==> src/rtl/branch_predictor.sv <==
// branch_predictor: bimodal direction predictor built from a table of 2-bit
// saturating counters, with a registered prediction port, an update port
// driven by the execute stage, and branch/mispredict statistics.
//
// Ports:
//   clk, rst          - clock; synchronous active-high reset
//   pred_valid/pc     - prediction request (one per cycle)
//   pred_resp/taken   - registered prediction, valid one cycle after request
//   upd_valid/pc      - resolved-branch update strobe and branch PC
//   upd_br_en         - actual outcome (1 = taken)
//   upd_pred_taken    - prediction that was used for the resolved branch
//   mispredict        - one-cycle pulse after a mispredicted update
//   branch_count      - saturating count of accepted updates
//   mispredict_count  - saturating count of accepted mispredicted updates
module branch_predictor #(
  parameter int unsigned IDX_BITS = 4
) (
  input  logic        clk,
  input  logic        rst,
  input  logic        pred_valid,
  input  logic [31:0] pred_pc,
  output logic        pred_resp,
  output logic        pred_taken,
  input  logic        upd_valid,
  input  logic [31:0] upd_pc,
  input  logic        upd_br_en,
  input  logic        upd_pred_taken,
  output logic        mispredict,
  output logic [31:0] branch_count,
  output logic [31:0] mispredict_count
);

  localparam int unsigned ENTRIES  = 32'(1) << IDX_BITS;
  localparam logic [1:0]  CTR_WNT  = 2'b01;
  localparam logic [1:0]  CTR_MAX  = 2'b11;
  localparam logic [1:0]  CTR_MIN  = 2'b00;
  localparam logic [31:0] STAT_MAX = 32'hFFFF_FFFF;

  logic [1:0]          pht [ENTRIES];
  logic [IDX_BITS-1:0] pred_idx_c;
  logic [IDX_BITS-1:0] upd_idx_c;
  logic [1:0]          upd_cur_c;
  logic [1:0]          upd_next_c;
  logic [1:0]          pred_ctr_c;
  logic                mis_c;
  logic                unused_pc_bits;

  // Word-aligned PC bits select the table entry; the rest alias freely.
  assign pred_idx_c = pred_pc[IDX_BITS+1:2];
  assign upd_idx_c  = upd_pc[IDX_BITS+1:2];
  assign unused_pc_bits = ^{pred_pc[31:IDX_BITS+2], pred_pc[1:0],
                            upd_pc[31:IDX_BITS+2], upd_pc[1:0]};

  assign mis_c = upd_valid && (upd_br_en != upd_pred_taken);

  // Next counter value for the updated entry, and the prediction source with
  // same-index bypass so a request sees the update landing this cycle.
  always_comb begin
    upd_cur_c  = pht[upd_idx_c];
    upd_next_c = upd_cur_c;
    if (upd_br_en) begin
      if (upd_cur_c != CTR_MAX) upd_next_c = upd_cur_c + 2'd1;
    end else begin
      if (upd_cur_c != CTR_MIN) upd_next_c = upd_cur_c - 2'd1;
    end

    pred_ctr_c = pht[pred_idx_c];
    if (upd_valid && (upd_idx_c == pred_idx_c)) pred_ctr_c = upd_next_c;
  end

  // Pattern history table storage.
  always_ff @(posedge clk) begin
    if (rst) begin
      for (int unsigned i = 0; i < ENTRIES; i++) begin
        pht[IDX_BITS'(i)] <= CTR_WNT;
      end
    end else if (upd_valid) begin
      pht[upd_idx_c] <= upd_next_c;
    end
  end

  // Registered prediction response.
  always_ff @(posedge clk) begin
    if (rst) begin
      pred_resp  <= 1'b0;
      pred_taken <= 1'b0;
    end else begin
      pred_resp  <= pred_valid;
      pred_taken <= pred_valid && pred_ctr_c[1];
    end
  end

  // Mispredict pulse and saturating statistics.
  always_ff @(posedge clk) begin
    if (rst) begin
      mispredict       <= 1'b0;
      branch_count     <= 32'd0;
      mispredict_count <= 32'd0;
    end else begin
      mispredict <= mis_c;
      if (upd_valid && (branch_count != STAT_MAX)) begin
        branch_count <= branch_count + 32'd1;
      end
      if (mis_c && (mispredict_count != STAT_MAX)) begin
        mispredict_count <= mispredict_count + 32'd1;
      end
    end
  end

endmodule

==> config.mk <==
export PLATFORM = asap7
export DESIGN_NAME = branch_predictor
export DESIGN_NICKNAME = d
export VERILOG_FILES = /design/src/rtl/branch_predictor.sv
export SDC_FILE = /design/constraint.sdc
export NUM_CORES = 1
export LEC_CHECK = 0
export BUFFER_PORTS_ARGS = -buffer_cell BUFx3_ASAP7_75t_R
export CORE_ASPECT_RATIO = 0.75
export CORE_MARGIN = 0.5
export CORE_UTILIZATION = 50
export CORNER = BC
export CTS_BUF_LIST = BUFx8_ASAP7_75t_R
export DETAILED_ROUTE_END_ITERATION = 10
export GPL_ROUTABILITY_DRIVEN = 1
export HOLD_SLACK_MARGIN = 8.0
export PLACE_DENSITY = 0.78
export SYNTH_ARGS = -nofsm -noshare
export SYNTH_HDL_FRONTEND = slang
export SYNTH_SLANG_ARGS = --single-unit
==> constraint.sdc <==
# times in ps, capacitances in fF
create_clock -name clk -period 405 [get_ports clk]
set_clock_uncertainty 10 [all_clocks]
set_input_delay 81 -clock clk [delete_from_list [all_inputs] [get_ports clk]]
set_output_delay 81 -clock clk [all_outputs]
set_load 3 [all_outputs]
=== After elaboration in Yosys (flattened, before gate mapping) ===
Memories as Yosys holds them, arrays and structs flattened.
Index checks and enable logic that the tools add are counted.

* Bits in registers: 67
* Bits in latches: 0
* Bits in writable memories: 32
* Memory bits (read-only): 0
* Input port bits: 70
* Output and inout bits: 67
* Logic and storage cells: 34
* Memories kept: 1

{| class="wikitable"
|+ Memories
! name !! depth !! width !! read ports !! clocked after memory_dff !! wr ports !! RTL line !! source
|-
| pht || 16 || 2 || 2 || 0 || 16 || 39 || <nowiki>logic [1:0] pht [ENTRIES];</nowiki>
|}

* $add $sub $neg: 4
* $mul: 0
* Divide/modulo/power cells: 0
* Magnitude comparators: 0
* Eq/ne operators: 5
* Shifts and indexed selects: 0
* Mux-type cells: 12
* Bitwise operators: 0
* Reduce and logical (&&, ||, !) cells: 7

{| class="wikitable"
|+ Operators by type and width
! operator !! number
|-
| $add 32x1->32 const B || 2
|-
| $ne 32x32->1 const B || 2
|-
| $mux 2 || 5
|-
| $mux 1 || 6
|-
| $logic_and 1x1->1 || 5
|-
| $eq 4x4->1 || 1
|-
| $mux 4 || 1
|-
| $add 2x1->2 const B || 1
|-
| $ne 2x2->1 const B || 1
|-
| $reduce_bool 2->1 || 1
|-
| $reduce_or 2->1 || 1
|-
| $sub 2x1->2 const B || 1
|-
| $ne 1x1->1 || 1
|}

=== Longest topological paths before layout ===
Gate-level depths: netlist of run 1.
An unclocked memory read counts as a cell.

* Depth in word-level cells: 6
* Mapped depth: 9
* Gate-level depth less buffers: 6

=== Worst setup path before layout of run 1 ===
OpenSTA, ideal clock, no wires.

* Path type: input port to flip-flop
* Start point: input port upd_pc[2]
* End point: memory pht[1][0]
* Setup time: 15.1 ps
* Arrival time: 266.8 ps
* Data required time: 379.9 ps
* Setup slack: 113.1 ps
* Stages: 9
* Path buffers: 3
* Cells stage by stage: BUFx3 > BUFx3 > NAND2x1 > OA211x2 > OR4x1 > NAND3x1 > MAJx2 > BUFx2 > OA21x2

{| class="wikitable"
|+ RTL lines
! what !! RTL line !! source
|-
| from (decl) || 25 || <nowiki>input logic [31:0] upd_pc,</nowiki>
|-
| to (decl) || 39 ||
|}

=== Worst setup path after layout of run 1 ===
* Start point: register mispredict_count[3]
* End point: register mispredict_count[7]

* Longest elaborated chain between the ends: 2
* Elaborated cells on any way between the ends: 3

{| class="wikitable"
|+ RTL lines
! what !! RTL line !! source
|-
| from (decl) || 30 || <nowiki>output logic [31:0] mispredict_count</nowiki>
|-
| from (signal assigned) || 105 || <nowiki>mispredict_count <= mispredict_count + 32'd1;</nowiki>
|-
| parallel branches: the longest is 2 deep, another holds $add 32x1->32 || - ||
|}

Several ways; the timed one is not identified.
A chain may end at the register's enable or synchronous reset.

==> results of run 1 <==
[power by group through the flow]
stage / logic [mW] / registers [mW] / clock network [mW]
after floorplan: 0.0627 / 0.391 / 0
after global placement: 0.0718 / 0.391 / 0
after detailed placement: 0.0722 / 0.391 / 0
after CTS: 0.0724 / 0.379 / 0.260
after global routing: 0.0754 / 0.379 / 0.270
final: 0.0725 / 0.379 / 0.257
[flip-flops by register name, summed over array words and instances, names as in the netlist]
| register | flops |
|---|---|
| branch_count | 32 |
| pred_resp | 1 |
| mispredict | 1 |
| pht | 32 |
| mispredict_count | 32 |
| pred_taken | 1 |
[worst min-delay path by stage]
stage                       endpoint  slack [ps]  depth (start not counted)
floorplan           branch_count[12]          27                          1
global placement    branch_count[29]          29                          1
detailed placement  branch_count[12]          29                          1
CTS                 branch_count[12]          30                          1
global route        branch_count[29]          31                          1
finish              branch_count[12]          30                          1
[per-stage QoR]
stage | instances | cell area [um^2] | util [%]
6_report | 764 | 85.8 | 57.3
5_1_grt | 764 | 85.8 | 57.3
4_1_cts | 764 | 85.8 | 57.3
3_5_place_dp | 748 | 83.5 | 55.8
3_3_place_gp | 748 | 83.5 | 55.8
2_1_floorplan | 616 | 76.2 | -
[kinds of logic (layout without fill, tap and decap cells)]
group | count (synthesis) | in the layout | synth area share (%)
fa+ha+maj | 2 | 2 | 0.345
compound gates | 131 | 131 | 19.1
flops | 99 | 99 | 37.9
xor+xnor | 21 | 21 | 4.42
simple gates | 237 | 237 | 29.9
buf+inv | 126 | 196 | 8.35
[layer usage]
layer | vias up | wire (um)
M7 | - | 0
M6 | 0 | 0
M5 | 0 | 31
M4 | 52 | 149
M3 | 330 | 670
M2 | 2999 | 557
M1 | 2221 | -
[critical path, stage by stage, from the launching register on]
cell	delay (ps)
DFFHQNx1	48
OR5x1	53
OR4x1	47
OAI21x1	63
OR4x1	32
XNOR2x2	24
AND2x2	14
[layout make-up]
type,instances,share of cell area [%]
clock buffers,11,2.24
clock inverters,5,0.391
inverters,99,5.07
multi-input cells,391,47.7
flip-flops and latches,99,33.7
well taps,78,2.65
repair buffers,81,8.26
[cell usage in the layout (no fill, tap or decap), drive strengths merged, types with 3 or more instances in the layout]
master    n
OAI21    27
NOR2      7
NOR3      3
OA21     31
OR4      25
AND2     25
AO32      4
NAND3    13
AND3     36
OA211    39
NAND2    55
XNOR2    20
AO21     17
INV     104
OR5      11
OR3      43
DFFHQN   99
AOI21     9
BUF      92
OR2      19
[cell usage after synthesis, drive strengths merged]
cell and number:
OA33 2, NOR3 3, AO32 4, NOR2 7
BUF 27, OR2 19, OR4 25, OR3 43
XOR2 1, NAND3 13, INV 99, DFFHQN 99
XNOR2 20, AND3 36, AOI21 9, MAJ 2
OR5 11, OAI21 27, OA21 31, AO21 17
OA211 39, NAND2 55, AND2 25, AOI211 2
==> results.cfg, run 1 <==
[detailed_routing]
vias = 5602
drc = 0
avgViaCountPerCell = 7.33
wl_per_cell_um = 1.84
routed_wl_um = 1410
ant_nets = 0
drtIter0Drc = 174
drt-pass1-iter-count = 4

[floorplanning]
initial_utilization_pct = 50.9
placementRows = 39
dieHeight_um = 11.7
dieArea_um2 = 178
die_x_um = 15.3
core_region_area_um2 = 150
num_io_pins = 137

[pwr]
cellLeakagePower_nw = 58.2
clkPwrFrac_pct = 36.3
worst_ir_drop_vdd_mv = 3.02
intPower_mw = 0.534
p_seq_share_pct = 53.4
power_switching_share_pct = 24.7
power_frac_comb_pct = 10.2
power_density_nw_per_um2 = 8260
power_mw = 0.708
p_switching_mw = 0.175

[worst_hold_path]
min_from = branch_count[12]
hold_class = register to register

[grt]
grt_max_degree = 76
grt_util_m4_pct = 3.32
m2_usage_pct = 23.7
grt_usage_pct = 9.94
grt_pass1_vias = 5174
grt_overflow_total = 0
grt_pass1_wl_um = 2330
grt_use_m3_pct = 19.5
top_usage_layer = M2

[setup_path]
crit_start = mispredict_count[3]
worstPathArrival_ps = 326
ff2ff_path_depth = 6
reg2reg_from = mispredict_count[3]
path_class = register to register
startpoint_type = register
critPathMaxFanout = 22
reg2reg_slack_ps = 102
r2r-end = mispredict_count[7]
endpoint = mispredict_count[7]
crit_required_ps = 429
cp-end-kind = register

[final_layout]
ff_latch_area_um2 = 28.9
drive_gt1_share_pct = 35.6
diodes = 0
area_growth_syn_to_layout_pct = 12.6
fill_cells = 755
finalNetCount = 751
multi_input_area_um2 = 40.9

[synthesis]
syn_inst = 616
syn-mean-instance-area_um2 = 0.124
synth-seq-cells = 99
synth.distinct_cells = 29
yosysWarnings = 1
synth_top_area_share_pct = 37.9
netlist_area_um2 = 76.2
synth_nets = 686
synthTopCellsByArea = DFFHQNx1, NAND2x1, OA211x2, INVx1, OR3x1
ys_seq_area_share_pct = 37.9
synth_top_area_cell = DFFHQNx1

[cts]
clk_latency_ps = 43
cts_tree = built
clock-root-buffer = BUFx8
cts_hold_buf = 0
cts.sinks = 99
post_cts_resized = 0
cts_setup_buffers = 0
cts.clk_slew.worst_paths_ps = 16
clk_path_buf_depth = 2
htreeDepth = 3
numCtsBuffers = 9

[place]
place_ws_ps = 102
place.gp.congestion = 0.553
dp_hpwl_um = 1010
io_buffers = 80

[sta]
rsz0062_at_grt = no
drv_slew = 0
tightestPinTransition_ps = 227
hold_violations = 0
slew_headroom_pct = 29.0
whs_ps = 29.7
setup_tns_ps = 0
setup_viol_count_final = 0
setup_ws_ps = 102
period_needed_ps = 303
min_period_over_period_pct = 74.7
fmax_mhz = 3300

[run]
drv_cap = 0

[outcome]
status = finished, final reports clean
Power figures use the tool's default switching activity.
==> run 2: changes to the inputs <==
ABC_AREA = 1   (was unset)
PLACE_DENSITY = 0.75   (was 0.78)
clock period = 299 ps   (was 405 ps; I/O delays follow)
==> results.cfg, run 2 <==
[cts]
cts_hold_buf = 0
htreeDepth = 3
cts_setup_buffers = 0
clock-root-buffer = BUFx8
cts.sinks = 99
clk_path_buf_depth = 2
cts.clk_slew.worst_paths_ps = 17
clk_latency_ps = 44
cts_tree = built
post_cts_resized = 0
numCtsBuffers = 9

[setup_path]
ff2ff_path_depth = 9
crit_top_cell = OAI21x1
crit_required_ps = 320
cp-end-kind = register
reg2reg_from = mispredict_count[0]
r2r-end = mispredict_count[12]
worstPathArrival_ps = 288
reg2reg_slack_ps = 32
cp_cell_sequence = NOR2x2, NAND2x2, NOR2x1, NAND2x1, OAI21x1, INVx2, BUFx6f, OAI21x1, AOI21x1
path_class = register to register
path_buf_inv = 2
critical_path.slowest_cell = DFFHQNx1
max_stage_delay_ps = 57
critPathMaxFanout = 20
critPathTopFamily = simple AND/OR/NAND/NOR gates
startpoint_type = register

[synthesis]
synth.distinct_cells = 33
synthSimpleGateAreaFrac_pct = 36.7
synth_top_area_cell = DFFHQNx1
yosysWarnings = 1
synthFlopType = DFFHQNx1
netlist_area_um2 = 105
synth_common_cells = INVx1, NOR2x1, NAND2x1
async_flop_share_pct = 0
synth_nets = 989
synth_compound_area_share_pct = 21.9
synthTopCellsByArea = DFFHQNx1, NOR2x1, NAND2x1, AOI21x1, OAI21x1
synth_top_area_share_pct = 27.4
synth_comb_area_leader = simple AND/OR/NAND/NOR gates
syn_inst = 919
synth_xor_area_share_pct = 4.73
synth-seq-cells = 99
synthAdderAreaFrac_pct = 0
ys_seq_area_share_pct = 27.4
syn-mean-instance-area_um2 = 0.114

[worst_hold_path]
worstHoldEndpoint = pred_resp
min_from = pred_valid
hold_class = input pin to register
min_delay_path_depth = 2

[floorplanning]
dieHeight_um = 13.6
die_x_um = 17.7
dieArea_um2 = 241
initial_utilization_pct = 50.8
core_region_area_um2 = 207
placementRows = 46
num_io_pins = 137

[detailed_routing]
drt-pass1-iter-count = 4
m3_length_um = 888
vias = 7430
drt-m2-wl_um = 885
avgViaCountPerCell = 6.82
routed_wl_um = 1980
drtIter0Drc = 122
ant_nets = 0
wl_per_cell_um = 1.82
m4WireLength_um = 166
drc = 0

[final_layout]
reg.largest.list = branch_count (32), mispredict_count (32), pht (32)
area_growth_syn_to_layout_pct = 9.48
diodes = 0
stdcell_area_um2 = 115
drive_gt1_share_pct = 22.1
final_cell_mix = INVx1, NOR2x1, NAND2x1, DFFHQNx1, AOI21x1
finalNetCount = 1063
instances_no_fill = 1090
postLayoutCoreUtil_pct = 55.6

[pwr]
worst_ir_drop_vdd_mv = 5.78
cellLeakagePower_nw = 72.4
power_density_nw_per_um2 = 8530

[grt]
grt_pass1_wl_um = 3210
grt_usage_pct = 10.3
grt_max_degree = 60
grt_pass1_vias = 6796
grt_overflow_total = 0

[sta]
setup_ws_ps = 32.0
setup_tns_ps = 0
tightestPinTransition_ps = 136
period_needed_ps = 267
fmax_mhz = 3750
slew_headroom_pct = 57.5
drv_slew = 0
min_period_over_period_pct = 89.3
rsz0062_at_grt = no
hold_violations = 0
setup_viol_count_final = 0

[place]
dp_hpwl_um = 1520
place_area_um2 = 113
place_inst = 1074
place_ws_ps = 32.4
io_buffers = 80
place.gp.congestion = 0.564

[outcome]
status = finished, final reports clean

[run]
drv_cap = 0
==> run 2: final cells by class <==
cell class	count	area, um^2
clock inverter	7	0.525
inverter	151	6.79
clock buffer	9	1.57
fill	1136	92.1
sequential	99	28.9
multi-input combinational	642	66.6
timing repair buffer	90	8.11
tap	92	2.68
==> run 2: routing by layer <==
metal	GRT usage [%]	share of wire, %
M3	19.3	45
M7	0	0
M6	0	0
M5	1.98	2.0
M2	26.4	45
M4	2.67	8.4
==> run 2: how the worst max path moves through the flow <==
stage | start | endpoint | slack [ps] | cells past startpoint
floorplan | upd_pc[2] | pred_taken | 59 | 10
global placement | upd_pc[2] | pht[6][0] | 32 | 10
detailed placement | upd_pc[2] | pht[6][0] | 32 | 11
CTS | mispredict_count[0] | mispredict_count[22] | 32 | 9
global route | mispredict_count[0] | mispredict_count[22] | 19 | 8
finish | mispredict_count[0] | mispredict_count[12] | 32 | 9
==> run 2: worst reg2reg max path: cells and delay by family, from the launching register on <==
family,cells,stage delay (ps)
AND/OR/NAND/NOR,4,88
buffers and inverters,2,57
flip-flops,1,57
AO/OA/AOI/OAI,3,43
==> run 2: power by group <==
group	switching [mW]	leakage (nW)	total, mW	internal (mW)
combinational	0.0899	54.9	0.132	0.0425
sequential	0.00537	15.7	0.510	0.504
clock	0.191	1.73	0.340	0.148
total	0.287	72.4	0.982	0.695
==> run 2: kinds of logic (layout without fill, tap and decap cells) <==
| group | after synthesis | count (layout) |
|---|---|---|
| buf+inv | 178 | 257 |
| compound gates | 200 | 200 |
| flops | 99 | 99 |
| simple gates | 411 | 411 |
| xor+xnor | 31 | 31 |
==> run 2: metrics by stage <==
step	total power [mW]	hold WS, ps
floorplan	0.643	29.1
global placement	0.659	30.5
detailed placement	0.660	31.0
CTS	0.987	17.2
global route	1.00	15.9
finish	0.982	18.0
==> run 3: changes to the inputs <==
CTS_BUF_LIST = BUFx4_ASAP7_75t_R BUFx8_ASAP7_75t_R   (was BUFx8_ASAP7_75t_R)
==> results.cfg, run 3 (synthesis results as in run 2) <==
[sta]
hold_violations = 0
slew_headroom_pct = 57.6
whs_ps = 21.3
setup_tns_ps = 0
rsz0062_at_grt = no
min_period_over_period_pct = 90.8
period_needed_ps = 271
setup_viol_count_final = 0
drv_slew = 0
tightestPinTransition_ps = 136
fmax_mhz = 3680

[detailed_routing]
drt-pass1-iter-count = 3
wl_per_cell_um = 1.81
routed_wl_um = 1980
m3_length_um = 888
ant_nets = 0
drc = 0
avgViaCountPerCell = 6.85
drtIter0Drc = 120
m4WireLength_um = 160
drt-m2-wl_um = 888
vias = 7473

[cts]
cts.sinks = 99
cts.clk_slew.worst_paths_ps = 24
post_cts_resized = 0
cts_setup_buffers = 0
clk_path_buf_depth = 2
cts_tree = built
htreeDepth = 3
numCtsBuffers = 9
clock-root-buffer = BUFx4
clk_latency_ps = 52

[setup_path]
critical_path.slowest_cell = DFFHQNx1
worstPathArrival_ps = 300
reg2reg_from = mispredict_count[0]
startpoint_type = register
path_class = register to register
crit_top_cell = OAI21x1
path_buf_inv = 2
ff2ff_path_depth = 9
cp_cell_sequence = NOR2x2, NAND2x2, NOR2x1, NAND2x1, OAI21x1, INVx2, BUFx6f, OAI21x1, AOI21x1
r2r-end = mispredict_count[12]
max_stage_delay_ps = 58
reg2reg_slack_ps = 28
critPathTopFamily = simple AND/OR/NAND/NOR gates
crit_required_ps = 328
critPathMaxFanout = 20
cp-end-kind = register

[final_layout]
diodes = 0
area_growth_syn_to_layout_pct = 8.93
final_cell_mix = INVx1, NOR2x1, NAND2x1, DFFHQNx1, AOI21x1
reg.largest.list = branch_count (32), mispredict_count (32), pht (32)
finalNetCount = 1064
drive_gt1_share_pct = 22.2
multi_input_area_um2 = 66.6
fill_cells = 1141
ff_latch_area_um2 = 28.9

[pwr]
power_density_nw_per_um2 = 7940
cellLeakagePower_nw = 71.7
worst_ir_drop_vdd_mv = 5.01

[run]
drv_cap = 0

[worst_hold_path]
hold_class = input pin to register
worstHoldEndpoint = pred_resp
min_delay_path_depth = 3
min_from = pred_valid

[grt]
grt_usage_pct = 10.4
grt_overflow_total = 0
grt_pass1_vias = 6805
grt_pass1_wl_um = 3220
grt_max_degree = 60

[floorplanning]
dieHeight_um = 13.6
initial_utilization_pct = 50.8
num_io_pins = 137
die_x_um = 17.7
dieArea_um2 = 241
placementRows = 46
core_region_area_um2 = 207

[outcome]
status = finished, final reports clean

[place]
io_buffers = 80
place.gp.congestion = 0.564
dp_hpwl_um = 1520
## run 3: cell types whose count changed in the layout (fill, tap and decap cells not counted), sizes merged
cell / previous run / this run
BUF: 99 / 100
## run 3: final cells by class
cell class	count	area share [%]
Clock buffer	9	0.802
Clock inverter	7	0.458
Inverter	151	5.93
Multi-Input combinational cell	642	58.1
Sequential cell	99	25.2
Tap cell	92	2.34
Timing Repair Buffer	91	7.14
## run 3: what timing repair did
item / 4_1_cts / 5_1_grt
hold buffers: 1 / 0
hold endpoints to repair: 1 / 0
setup endpoints to repair: 0 / 0
## run 3: where the power goes
group	internal (mW)	total, mW	switching, mW
logic	0.0427	0.133	0.0898
registers	0.501	0.507	0.00538
clock network	0.0848	0.270	0.186
## run 3: how the worst max path moves through the flow
stage,from,to,slack (ps),depth (start not counted)
global placement,upd_pc[2],pht[6][0],32,10
finish,mispredict_count[0],mispredict_count[12],28,9
CTS,mispredict_count[0],mispredict_count[12],30,9
global route,mispredict_count[0],mispredict_count[22],18,8
detailed placement,upd_pc[2],pht[6][0],32,11
floorplan,upd_pc[2],pred_taken,59,10
## run 3: worst reg2reg max path, stage delays in order (launching register included)
cell,delay (ps)
DFFHQNx1,58
NOR2x2,25
NAND2x2,22
NOR2x1,18
NAND2x1,25
OAI21x1,15
INVx2,25
BUFx6f,31
OAI21x1,20
AOI21x1,10
## run 3: per-layer routing
| layer | vias up | global-route usage [%] | part of all wire, % |
|---|---|---|---|
| M2 | 4001 | 26.4 | 45 |
| M1 | 3044 | - | - |
| M3 | 363 | 19.3 | 45 |
| M4 | 65 | 2.67 | 8.1 |
| M6 | 0 | 0 | 0 |
| M7 | - | 0 | 0 |
| M5 | 0 | 2.12 | 2.0 |
## run 3: through the flow
stage / utilization, % / total power [mW] / cells / instance area (um^2) / setup WS (ps)
final: 55.3 / 0.910 / 1091 / 115 / 27.6
after global routing: 55.3 / 0.931 / 1091 / 115 / 18.0
after CTS: 55.3 / 0.914 / 1091 / 115 / 30.4
after detailed placement: 54.6 / 0.660 / 1074 / 113 / 32.4
after global placement: 54.6 / 0.659 / 1074 / 113 / 32.0
after floorplan: - / 0.643 / 919 / 105 / 59.3
